--- src/rtl/gate_unit_arbiter.sv ---
// Round-robin arbiter sharing one registered bitwise logic unit among N_REQ requesters.
// A single response register is held until the consumer takes it.

module gate_alu #(
    parameter int WIDTH = 8
) (
    input  logic [2:0]       op,
    input  logic [WIDTH-1:0] a,
    input  logic [WIDTH-1:0] b,
    output logic [WIDTH-1:0] data,
    output logic             err
);
    always_comb begin
        data = '0;
        err  = 1'b0;
        case (op)
            3'd0:    data = ~(a & b);
            3'd1:    data = a & b;
            3'd2:    data = a | b;
            3'd3:    data = ~a;
            3'd4:    data = ~(a | b);
            3'd5:    data = a ^ b;
            default: err  = 1'b1;
        endcase
    end
endmodule

module gate_unit_arbiter #(
    parameter int N_REQ = 4,
    parameter int WIDTH = 8,
    parameter int ID_W  = 2
) (
    input  logic                   clk,
    input  logic                   rst,
    input  logic [N_REQ-1:0]       req_valid,
    output logic [N_REQ-1:0]       req_ready,
    input  logic [3*N_REQ-1:0]     req_op,
    input  logic [WIDTH*N_REQ-1:0] req_a,
    input  logic [WIDTH*N_REQ-1:0] req_b,
    output logic                   rsp_valid,
    input  logic                   rsp_ready,
    output logic [WIDTH-1:0]       rsp_data,
    output logic [ID_W-1:0]        rsp_id,
    output logic                   rsp_err
);
    typedef enum logic {EMPTY, FULL} state_t;

    state_t          state, state_nx;
    logic [ID_W-1:0] ptr, ptr_nx, win;
    logic            found, can_accept, load;
    logic [2:0]       sel_op;
    logic [WIDTH-1:0] sel_a, sel_b, alu_data;
    logic             alu_err;

    // First valid requester at or after ptr, wrapping modulo N_REQ.
    always_comb begin
        int idx;
        found = 1'b0;
        win   = '0;
        idx   = 0;
        for (int k = 0; k < N_REQ; k++) begin
            idx = int'(ptr) + k;
            if (idx >= N_REQ) idx = idx - N_REQ;
            if (!found && req_valid[idx]) begin
                found = 1'b1;
                win   = ID_W'(idx);
            end
        end
    end

    assign can_accept = !rst && (state == EMPTY || rsp_ready);
    assign load       = can_accept && found;

    always_comb begin
        req_ready = '0;
        if (load) req_ready[win] = 1'b1;
    end

    assign sel_op = req_op[3*int'(win) +: 3];
    assign sel_a  = req_a[WIDTH*int'(win) +: WIDTH];
    assign sel_b  = req_b[WIDTH*int'(win) +: WIDTH];

    gate_alu #(.WIDTH(WIDTH)) u_alu (
        .op   (sel_op),
        .a    (sel_a),
        .b    (sel_b),
        .data (alu_data),
        .err  (alu_err)
    );

    always_comb begin
        state_nx = state;
        ptr_nx   = ptr;
        if (load) begin
            state_nx = FULL;
            ptr_nx   = (win == ID_W'(N_REQ - 1)) ? '0 : win + ID_W'(1);
        end else if (state == FULL && rsp_ready) begin
            state_nx = EMPTY;
        end
    end

    always_ff @(posedge clk) begin
        if (rst) begin
            state    <= EMPTY;
            ptr      <= '0;
            rsp_data <= '0;
            rsp_id   <= '0;
            rsp_err  <= 1'b0;
        end else begin
            state <= state_nx;
            ptr   <= ptr_nx;
            // Payload holds its last value when draining without a new grant.
            if (load) begin
                rsp_data <= alu_data;
                rsp_id   <= win;
                rsp_err  <= alu_err;
            end
        end
    end

    assign rsp_valid = (state == FULL);
endmodule

--- config.mk ---
export PLATFORM = ihp-sg13g2
export DESIGN_NAME = gate_unit_arbiter
export DESIGN_NICKNAME = d
export VERILOG_FILES = /design/src/rtl/gate_unit_arbiter.sv
export SDC_FILE = /design/constraint.sdc
export NUM_CORES = 1
export LEC_CHECK = 0
export BUFFER_PORTS_ARGS = -buffer_cell sg13g2_buf_2
export CAP_MARGIN = 20
export CORE_MARGIN = 20
export CORE_UTILIZATION = 49
export CTS_BUF_LIST = sg13g2_buf_8 sg13g2_buf_16
export DETAILED_ROUTE_END_ITERATION = 16
export PLACE_DENSITY = 0.9
export SKIP_LAST_GASP = 1
export SLEW_MARGIN = 0
export SYNTH_ARGS = -nofsm -noshare
export SYNTH_HDL_FRONTEND = slang
export SYNTH_SLANG_ARGS = --single-unit
--- constraint.sdc ---
create_clock -name clk -period 2.2 [get_ports clk]
set_clock_uncertainty 0.2 [all_clocks]
set_input_delay 0.33 -clock clk [delete_from_list [all_inputs] [get_ports clk]]
set_output_delay 0.33 -clock clk [all_outputs]
set_load 0.03 [all_outputs]
==> out/summary.txt, run 1 <==
Rows: 20
Setup crit start kind: register
Clock Latency Late Sink: 0.13 ns
Fin crit share: 91.9%
Area grow syn2layout: 35.4%
Detailed Route Iter0 Violations: 103
Pleak: 140 nW
Routed Metal3 length: 3120 µm
Initial antenna violation count: 0
GRT busiest layer: Metal2
Metal2 capacity usage during global routing: 21.1%
Worst-path clk slew: 0.03 ns
Status: finished clean
Dominant synthesized flop cell: dfrbpq_1
Global-route wire length before repair: 12100 µm
Final setup fails: 0
CTS Hold Buffers Added: 0
Max-slew violations: 0
Max-slew headroom: 88.7%
DRC Markers: 0
Util after Layout: 69.5%
Area share of the largest cell type after synthesis: 23.8%
Tapcells: 0
Die width: 119 µm
Worst Path Buf+Inv: 2
Sw Ratio: 29.5%
Peak Freq: 0.495 GHz
Crit path time final: 2.02 ns
GR Metal4 Demand/Resource: 0%
DP HPWL: 6770 µm
Filler instances: 305
H-Tree Depth: 1
Max stage delay cell, worst path: mux4_1
Core Region: 0.00591 mm²
Most common cell in the netlist: nor2_1
Max VDD drop: 0.00389 V
Vias in the first global route: 1804
Ratio of cells with drive above 1 in the final layout: 38.1%
Mean Syn Cell Area: 16.8 µm²
1st-pass router iterations: 4
Clock share of power: 14.0%
Netlist Area Pre-Place: 0.00304 mm²
Setup ws final: 0.178 ns
# IOs: 99
Critical Path End Type: register
Root buf cell: buf_8
Most area-hungry cell type in the Yosys netlist: mux4_1
Setup TNS: 0 ns
Die area: 0.0141 mm²
Synth warnings: 1
Largest net degree at the start of global routing: 9
Arrival time worst endpoint: 1.84 ns
Clock sink total: 14
Grt total ovfl: 0
Cts bufs inserted: 3
Critical path's largest stage delay: 0.30 ns
Vias per inst: 5.58
Crit path kind: reg -> reg
Max-fanout violation count: 0
TritonCTS clock tree: done
Worst-Margin Slew: 0.283 ns
Seq cells post-synth: 14
Worst hold-check path type: reg -> reg
DR vias: 1712
Seq/Total Area, Yosys: 22.6%
Maximum capacitance violations: 0
Top delay family on crit path: multiplexers
Placed Cells incl. Taps: 303
P_int: 0.797 mW
Nets: 392
Worst Path Required: 2.01 ns
Antenna-violating nets left: 0
Port bufs: 98
Metal2 wire length: 4550 µm
Synth area leaders: mux4_1, dfrbpq_1, mux2_1
Hold Fails Final Rpt: 0
Die Height: 119 µm
Layout Cells excl Fill: 307
Post-Route WL: 7840 µm
Place WS: 0.0321 ns
Routed wl Metal4: 168 µm
Diode count: 0
Post-DR wirelength/cell: 25.5 µm
Synth cell types: 27
Flop pwr share: 36.9%
Final GP Congestion: 0.598
Commonest cells post-synth: nor2_1, mux4_1, dfrbpq_1
Worst-path fanout max: 8
Syn Inst Count: 181
Sw Pwr: 0.335 mW
Starting Density: 51.3%
Total GRT Usage: 7.72%
Total power divided by cell area: 275 mW/mm²
Unrepaired setup endpoints after global routing: false
Combinational Power Share: 49.0%
Routing usage on Metal3: 11.1%
CP Cell Sequence: mux2_1 -> a221oi_1 -> buf_2 -> mux4_1 -> buf_2 -> xnor2_1 -> mux2_1 -> a221oi_1 -> or2_1
Longest Clk Path Bufs: 2
## area by class of cell
type                    count  area, µm²  share of cell area [%]
flip-flops and latches     14        686                    16.7
multi-input cells         148       2100                    51.0
clock buffers               3       70.8                    1.72
tie cells                  14        102                    2.47
inverters                   5       27.2                   0.662
repair buffers            123       1130                    27.5
## metal layers
| metal | part of all wire [%] | vias up |
|---|---|---|
| Metal2 | 58 | 748 |
| Metal1 | - | 937 |
| Metal5 | 0 | - |
| Metal3 | 40 | 27 |
| Metal4 | 2.1 | 0 |
## path summary, 6_finish.rpt
check	from	endpoint	slack [ns]	cells past startpoint
worst min register to register	rsp_err	rsp_err	0.10	2
worst max-delay path	ptr[1]	rsp_data[6]	0.18	9
worst min-delay path	rsp_err	rsp_err	0.10	2
worst max register to register	ptr[1]	rsp_data[6]	0.18	9
## worst register-to-register path: cells and delay by family (launching register included)
| family | cells | stage delay (ns) |
|---|---|---|
| muxes | 3 | 0.63 |
| AOI/OAI and AO/OA | 2 | 0.33 |
| buffers and inverters | 2 | 0.29 |
| DFF | 1 | 0.24 |
| xor gates and xnor gates | 1 | 0.13 |
| and+or+nand+nor | 1 | 0.09 |
## power by group through the flow
stage	clock, mW	sequential [mW]	combinational (mW)
final	0.159	0.418	0.555
after global routing	0.171	0.422	0.599
after CTS	0.162	0.419	0.552
after detailed placement	0	0.422	0.547
after global placement	0	0.420	0.531
after floorplan	0	0.458	0.383
## sequential cells by signal, summed over array words and instances (netlist names)
name	flops
rsp_data	8
rsp_err	1
rsp_valid	1
ptr	2
rsp_id	2
## cells by family (layout without fill, tap and decap cells)
group | count (synthesis) | in the layout | share of synthesized area [%]
other cells | 1 | 14 | 0.239
buf+inv | 18 | 131 | 8.18
mux | 32 | 32 | 31.6
compound gates | 36 | 36 | 13.3
xor+xnor | 9 | 9 | 4.30
flops | 14 | 14 | 22.6
simple gates | 71 | 71 | 19.8
## layout by cell type (no fill, tap or decap), drive strengths merged
cell type / count
xnor2: 7
mux4: 19
nand3: 4
dfrbpq: 14
nor2b: 4
inv: 5
or2: 6
nand2: 16
and2: 4
a21oi: 8
xor2: 2
nor2: 23
nor3: 7
nand3b: 2
o21ai: 10
a21o: 11
tiehi: 14
nand2b: 4
buf: 126
a221oi: 7
mux2: 13
nor4: 1
## stage by stage
| step | hold WS [ns] | area (µm²) | total power [mW] |
|---|---|---|---|
| after global placement | 0.0905 | 4030 | 0.952 |
| after floorplan | 0.0916 | 3130 | 0.841 |
| after CTS | 0.101 | 4100 | 1.13 |
| final | 0.103 | 4110 | 1.13 |
| after detailed placement | 0.0926 | 4030 | 0.969 |
| after global routing | 0.107 | 4110 | 1.19 |
## what timing repair did
action	CTS	global route
gates resized for setup	0	0
setup buffers	0	1
setup endpoints to repair	0	1
(Power assumes the default switching activity.)
==> inputs of run 2 (changes only) <==
--- a/config.mk
+++ b/config.mk
@@ -13,2 +13,3 @@
 export DETAILED_ROUTE_END_ITERATION = 16
+export GPL_ROUTABILITY_DRIVEN = 1
 export PLACE_DENSITY = 0.9
==> constraint.sdc (replaced) <==
create_clock -name clk -period 2.2 [get_ports clk]
set_clock_uncertainty 0.2 [all_clocks]
set_input_delay 0.44 -clock clk [delete_from_list [all_inputs] [get_ports clk]]
set_output_delay 0.44 -clock clk [all_outputs]
set_load 0.03 [all_outputs]
==> run 2 against run 1 <==
Die area unchanged; sequential cell count unchanged; largest power group unchanged; worst setup slack worse by 0.094 ns; first-iteration DRC count down 25%; clock power about the same; sequential share of layout area down 0.17 points; design area up 1.1%; final cell count up 0.98%; largest cell class unchanged; register-to-register slack about the same.
==> out/summary.txt, run 2 (synthesized netlist as in run 1, its figures left out) <==
Status: finished clean
Clock Latency Late Sink: 0.13 ns (about the same)
Initial antenna violation count: 0 (unchanged)
Worst r2r src: ptr[1]
Critical hold path startpoint: rsp_err
Tot Pwr: 1.15 mW (+1.4%)
Filler instances: 299 (-2.0%)
Largest net degree at the start of global routing: 9 (unchanged)
DP HPWL: 7160 µm (+5.7%)
Starting Density: 51.3% (unchanged)
Peak Freq: 0.473 GHz (-4.4%)
Worst Path Required: 2.01 ns (about the same)
Tapcells: 0 (unchanged)
Routed Metal3 length: 3130 µm (about the same)
DRC Markers: 0 (unchanged)
Vias per inst: 5.62 (+0.77%)
Max-slew headroom: 84.6% (-4.1 points)
Fin crit share: 96.2% (+4.3 points)
Vias in the first global route: 1709 (-5.3%)
Maximum capacitance violations: 0 (unchanged)
Crit path kind: in -> reg
Commonest non-fill, non-tap cell in the layout: buf_2
Grt total ovfl: 0 (unchanged)
Total GRT Usage: 7.69% (-0.029 points)
Final GP Congestion: 0.596 (-0.42%)
Setup ws final: 0.0844 ns (-0.0938 ns)
Worst-path fanout max: 8 (unchanged)
Ratio of cells with drive above 1 in the final layout: 37.4% (-0.69 points)
# IOs: 99 (unchanged)
Crit path launch: req_valid[0]
Post-CTS setup buffers: 0 (unchanged)
DP Area: 0.00408 mm² (+1.3%)
Port bufs: 98 (unchanged)
Setup crit start kind: input pin
DR vias: 1742 (+1.8%)
1st-pass router iterations: 4 (unchanged)
Die width: 119 µm (unchanged)
Worst-Margin Slew: 0.385 ns (+0.102 ns)
Clock sink total: 14 (unchanged)
Cts bufs inserted: 3 (unchanged)
Crit path time final: 2.12 ns (+0.0938 ns)
Pleak: 138 nW (-1.5%)
Post-DR wirelength/cell: 26.6 µm (+4.0%)
Diode count: 0 (unchanged)
Max reg flops: 8 (unchanged)
Setup TNS: 0 ns (unchanged)
Unrepaired setup endpoints after global routing: false
Max-fanout violation count: 0 (unchanged)
Hold Fails Final Rpt: 0 (unchanged)
H-Tree Depth: 1 (unchanged)
Post-CTS sizing: 0 (unchanged)
Max VDD drop: 0.00220 V (-44%)
Place WS: -0.0247 ns (-0.0568 ns)
Layout Cells excl Fill: 310 (+0.98%)
Longest Clk Path Bufs: 2 (unchanged)
Final setup fails: 0 (unchanged)
Detailed Route Iter0 Violations: 77 (-25%)
Commonest cells after routing, fill and taps aside: buf_2, nor2_1, mux4_1
TritonCTS clock tree: done
Final Instance Area: 0.00415 mm² (+1.1%)
Critical Path End Type: register
Regs by FF count: rsp_data: 8 flops, ptr: 2 flops, rsp_id: 2 flops
Core Region: 0.00591 mm² (unchanged)
Worst-path clk slew: 0.03 ns (about the same)
Worst hold-check path type: reg -> reg
Nets: 395 (+0.77%)
CTS Hold Buffers Added: 0 (unchanged)
Antenna-violating nets left: 0 (unchanged)
Metal2 wire length: 4840 µm (+6.4%)
Routed wl Metal4: 267 µm (+59%)
Root buf cell: buf_8
Area grow syn2layout: 36.8%
Biggest register: rsp_data
Placed Cells incl. Taps: 307 (+1.3%)
Rows: 20 (unchanged)
Arrival time worst endpoint: 1.93 ns (+0.09 ns)
Die Height: 119 µm (unchanged)
Die area: 0.0141 mm² (unchanged)
Max-slew violations: 0 (unchanged)
Global-route wire length before repair: 12000 µm (-0.89%)
Post-Route WL: 8230 µm (+5.0%)
Total power divided by cell area: 276 mW/mm² (+0.29%)
==> run 2: report_power, final <==
group / internal, mW / switching, mW
logic: 0.302 / 0.267
clock network: 0.101 / 0.0570
registers: 0.404 / 0.0158
==> run 2: per-stage QoR <==
stage          hold slack [ns]  util, %
2_1_floorplan           0.0916        -
3_3_place_gp            0.0900     69.0
3_5_place_dp             0.106     69.0
4_1_cts                  0.115     70.2
5_1_grt                  0.124     70.2
6_report                 0.114     70.2
==> run 2: critical path, cell delays in order <==
cell and delay (ns):
buf_2 0.08, mux2_1 0.12, a221oi_1 0.16, buf_2 0.18, buf_2 0.20, mux4_1 0.23, xnor2_1 0.12, mux2_1 0.13
a221oi_1 0.17, or2_1 0.11
==> run 2: final cells by class <==
| type | count | area (µm²) | area share (%) |
|---|---|---|---|
| flip-flops and latches | 14 | 686 | 16.5 |
| repair buffers | 126 | 1170 | 28.3 |
| clock buffers | 3 | 70.8 | 1.70 |
| tie cells | 14 | 102 | 2.45 |
| multi-input cells | 148 | 2100 | 50.4 |
| inverters | 5 | 27.2 | 0.655 |
==> run 2: per-layer routing <==
metal	part of all wire [%]	track usage [%]
Metal2	59	21.7
Metal3	38	10.5
Metal4	3.2	0
Metal5	0	0
==> run 2: path summary, 6_finish.rpt <==
kind                 end  slack [ns]  cells after the start
max          rsp_data[2]        0.08                     10
min              rsp_err        0.11                      2
max reg2reg  rsp_data[2]        0.17                      9
min reg2reg      rsp_err        0.11                      2
==> inputs of run 3 (changes only) <==
Settings changed: SETUP_SLACK_MARGIN set to 0.4.
==> run 3 against run 2 <==
Wire length grew 38%; critical path depth grew 1; utilization grew 10 points; sequential cell count is the same; total power grew 13%; worst setup slack gained 0.020 ns; clock power grew 7%; largest power group unchanged; highest routed layer is now Metal5.
==> out/summary.txt, run 3 (synthesized netlist as in run 1, its figures left out) <==
Status: finished clean
Die Height: 119 µm (unchanged)
Util after Layout: 80.3% (+10 points)
Reg2reg setup slack: 0.18 ns (about the same)
Maximum capacitance violations: 0 (unchanged)
Critical hold path startpoint: rsp_err
P_int: 0.879 mW (+8.8%)
Sw Pwr: 0.419 mW (+23%)
Top cell by count, worst path: nor2_1
Top delay family on crit path: compound AO/OA/AOI/OAI gates
Critical path's largest stage delay: 0.29 ns (+0.06 ns)
1st-pass router iterations: 4 (unchanged)
Post-Route WL: 11300 µm (+38%)
Detailed Route Iter0 Violations: 214 (+180%)
Crit path launch: req_valid[1]
Root buf cell: buf_8
Max reg flops: 8 (unchanged)
Peak Freq: 0.477 GHz (+0.98%)
Unrepaired setup endpoints after global routing: true
FF-to-FF End: rsp_data[0]
Grt total ovfl: 0 (unchanged)
Worst-path fanout max: 8 (unchanged)
Die width: 119 µm (unchanged)
Post-DR wirelength/cell: 33.0 µm (+24%)
Max-fanout violation count: 0 (unchanged)
Diode count: 0 (unchanged)
Tapcells: 0 (unchanged)
Largest net degree at the start of global routing: 9 (unchanged)
Max-slew violations: 0 (unchanged)
TritonCTS clock tree: done
Final GP Congestion: 0.596 (about the same)
Nets: 428 (+8.4%)
Global-route wire length before repair: 14800 µm (+23%)
Crit path kind: in -> reg
Combinational Power Share: 54.5% (+4.9 points)
Layout Cells excl Fill: 343 (+11%)
Total GRT Usage: 9.50% (+1.8 points)
Max VDD drop: 0.000989 V (-55%)
Commonest non-fill, non-tap cell in the layout: buf_2
Place WS: 0.0123 ns (+0.0370 ns)
Die area: 0.0141 mm² (unchanged)
Clock Latency Late Sink: 0.13 ns (about the same)
DR vias: 2241 (+29%)
Worst Reg-to-Reg Cells: 11 (+2)
DP HPWL: 7090 µm (-0.94%)
Flop pwr share: 32.5% (-4.1 points)
Setup ws final: 0.105 ns (+0.0204 ns)
Worst-path clk slew: 0.03 ns (about the same)
Sw Ratio: 32.3% (+2.7 points)
Clock sink total: 14 (unchanged)
Rows: 20 (unchanged)
Cell depth of the worst hold path: 2 (unchanged)
Vias per inst: 6.53 (+16%)
Port bufs: 98 (unchanged)
Tot Pwr: 1.30 mW (+13%)
Worst Path Required: 2.02 ns (about the same)
Regs by FF count: rsp_data: 8 flops, ptr: 2 flops, rsp_id: 2 flops
Total power divided by cell area: 273 mW/mm² (-1.1%)
Area grow syn2layout: 56.5%
Worst r2r src: ptr[1]
Hold Fails Final Rpt: 0 (unchanged)
Initial antenna violation count: 0 (unchanged)
Biggest register: rsp_data
DRC Markers: 0 (unchanged)
Worst Hold Path EP: rsp_err
Placed Cells incl. Taps: 304 (-0.98%)
Starting Density: 51.3% (unchanged)
Final setup fails: 0 (unchanged)
Worst hold-check path type: reg -> reg
Ratio of cells with drive above 1 in the final layout: 42.3% (+4.9 points)
Cts bufs inserted: 3 (unchanged)
Commonest cells after routing, fill and taps aside: buf_2, buf_1, nor2_1
Setup crit start kind: input pin
Critical Path End Type: register
Arrival time worst endpoint: 1.91 ns (-0.02 ns)
Filler instances: 213 (-29%)
Max stage delay cell, worst path: mux4_1
Crit path time final: 2.10 ns (-0.0204 ns)
Fin crit share: 95.2% (-0.93 points)
# IOs: 99 (unchanged)
Pleak: 125 nW (-9.6%)
Worst Path Buf+Inv: 3 (unchanged)
Worst-Margin Slew: 0.279 ns (-0.106 ns)
Clock share of power: 13.0% (-0.7 points)
Core Region: 0.00591 mm² (unchanged)
H-Tree Depth: 1 (unchanged)
CP Cell Sequence: buf_2 -> a21oi_1 -> o21ai_1 -> a21oi_2 -> buf_8 -> buf_1 -> mux4_1 -> nor2_1 -> nor2_1 -> a221oi_1 -> or2_1
Vias in the first global route: 2055 (+20%)
Antenna-violating nets left: 0 (unchanged)
Longest Clk Path Bufs: 2 (unchanged)
Max-slew headroom: 88.9% (+4.2 points)
-- run 3: cell count changes in the layout (fill, tap and decap cells not counted), moves of 2 or more --
cell | previous run | this run
and2_1 | 4 | 1
and2_2 | 0 | 3
buf_1 | 18 | 35
buf_16 | 0 | 3
buf_2 | 103 | 101
buf_4 | 1 | 8
buf_8 | 7 | 15
nor2_1 | 23 | 20
nor2_2 | 0 | 3
nor3_1 | 7 | 3
nor3_2 | 0 | 4
-- run 3: area by class of cell --
type	instances	area, µm²	area share [%]
Clock buffer	3	70.8	1.49
Sequential cell	14	686	14.4
Timing Repair Buffer	159	1710	35.9
Multi-Input combinational cell	148	2160	45.5
Tie cell	14	102	2.14
Inverter	5	27.2	0.573
-- run 3: how the worst max path moves through the flow --
stage | end | slack [ns] | cells past startpoint
floorplan | req_ready[1] | 0.27 | 7
global placement | rsp_data[6] | 0.08 | 10
detailed placement | rsp_data[6] | 0.01 | 10
CTS | rsp_data[6] | 0.26 | 10
global route | rsp_data[2] | -0.03 | 11
finish | rsp_data[2] | 0.10 | 11
-- run 3: power groups by stage --
stage	sequential, mW	combinational (mW)	clock (mW)
after floorplan	0.458	0.402	0
after global placement	0.421	0.541	0
after detailed placement	0.423	0.563	0
after CTS	0.420	0.626	0.161
after global routing	0.424	0.744	0.176
final	0.422	0.707	0.169
-- run 3: metal layers --
| layer | up-vias | routed length, µm | track usage [%] |
|---|---|---|---|
| Metal3 | 165 | 4050 | 12.0 |
| Metal1 | 1009 | - | - |
| Metal2 | 1065 | 5940 | 27.0 |
| Metal5 | - | 4 | 0 |
| Metal4 | 2 | 1320 | 1.19 |
-- run 3: what timing repair did --
action                     in CTS  in global routing
resized for setup              28                 12
hold buffers                    0                  0
setup endpoints to repair      12                 13
pin swaps                       3                  4
setup buffers                  23                 13
-- run 3: tightest hold or removal path, stage by stage, from the launching register on --
cell and delay, ns:
dfrbpq_1 0.18, nand2b_1 0.04, o21ai_1 0.05
-- run 3: stage by stage --
step / hold WS, ns / instance area [µm²] / TNS (ns)
6_report: 0.107 / 4750 / 0
5_1_grt: 0.119 / 4750 / -0.0292
4_1_cts: 0.104 / 4560 / 0
3_5_place_dp: 0.0957 / 4080 / 0
3_3_place_gp: 0.0935 / 4080 / 0
2_1_floorplan: 0.0916 / 3230 / 0
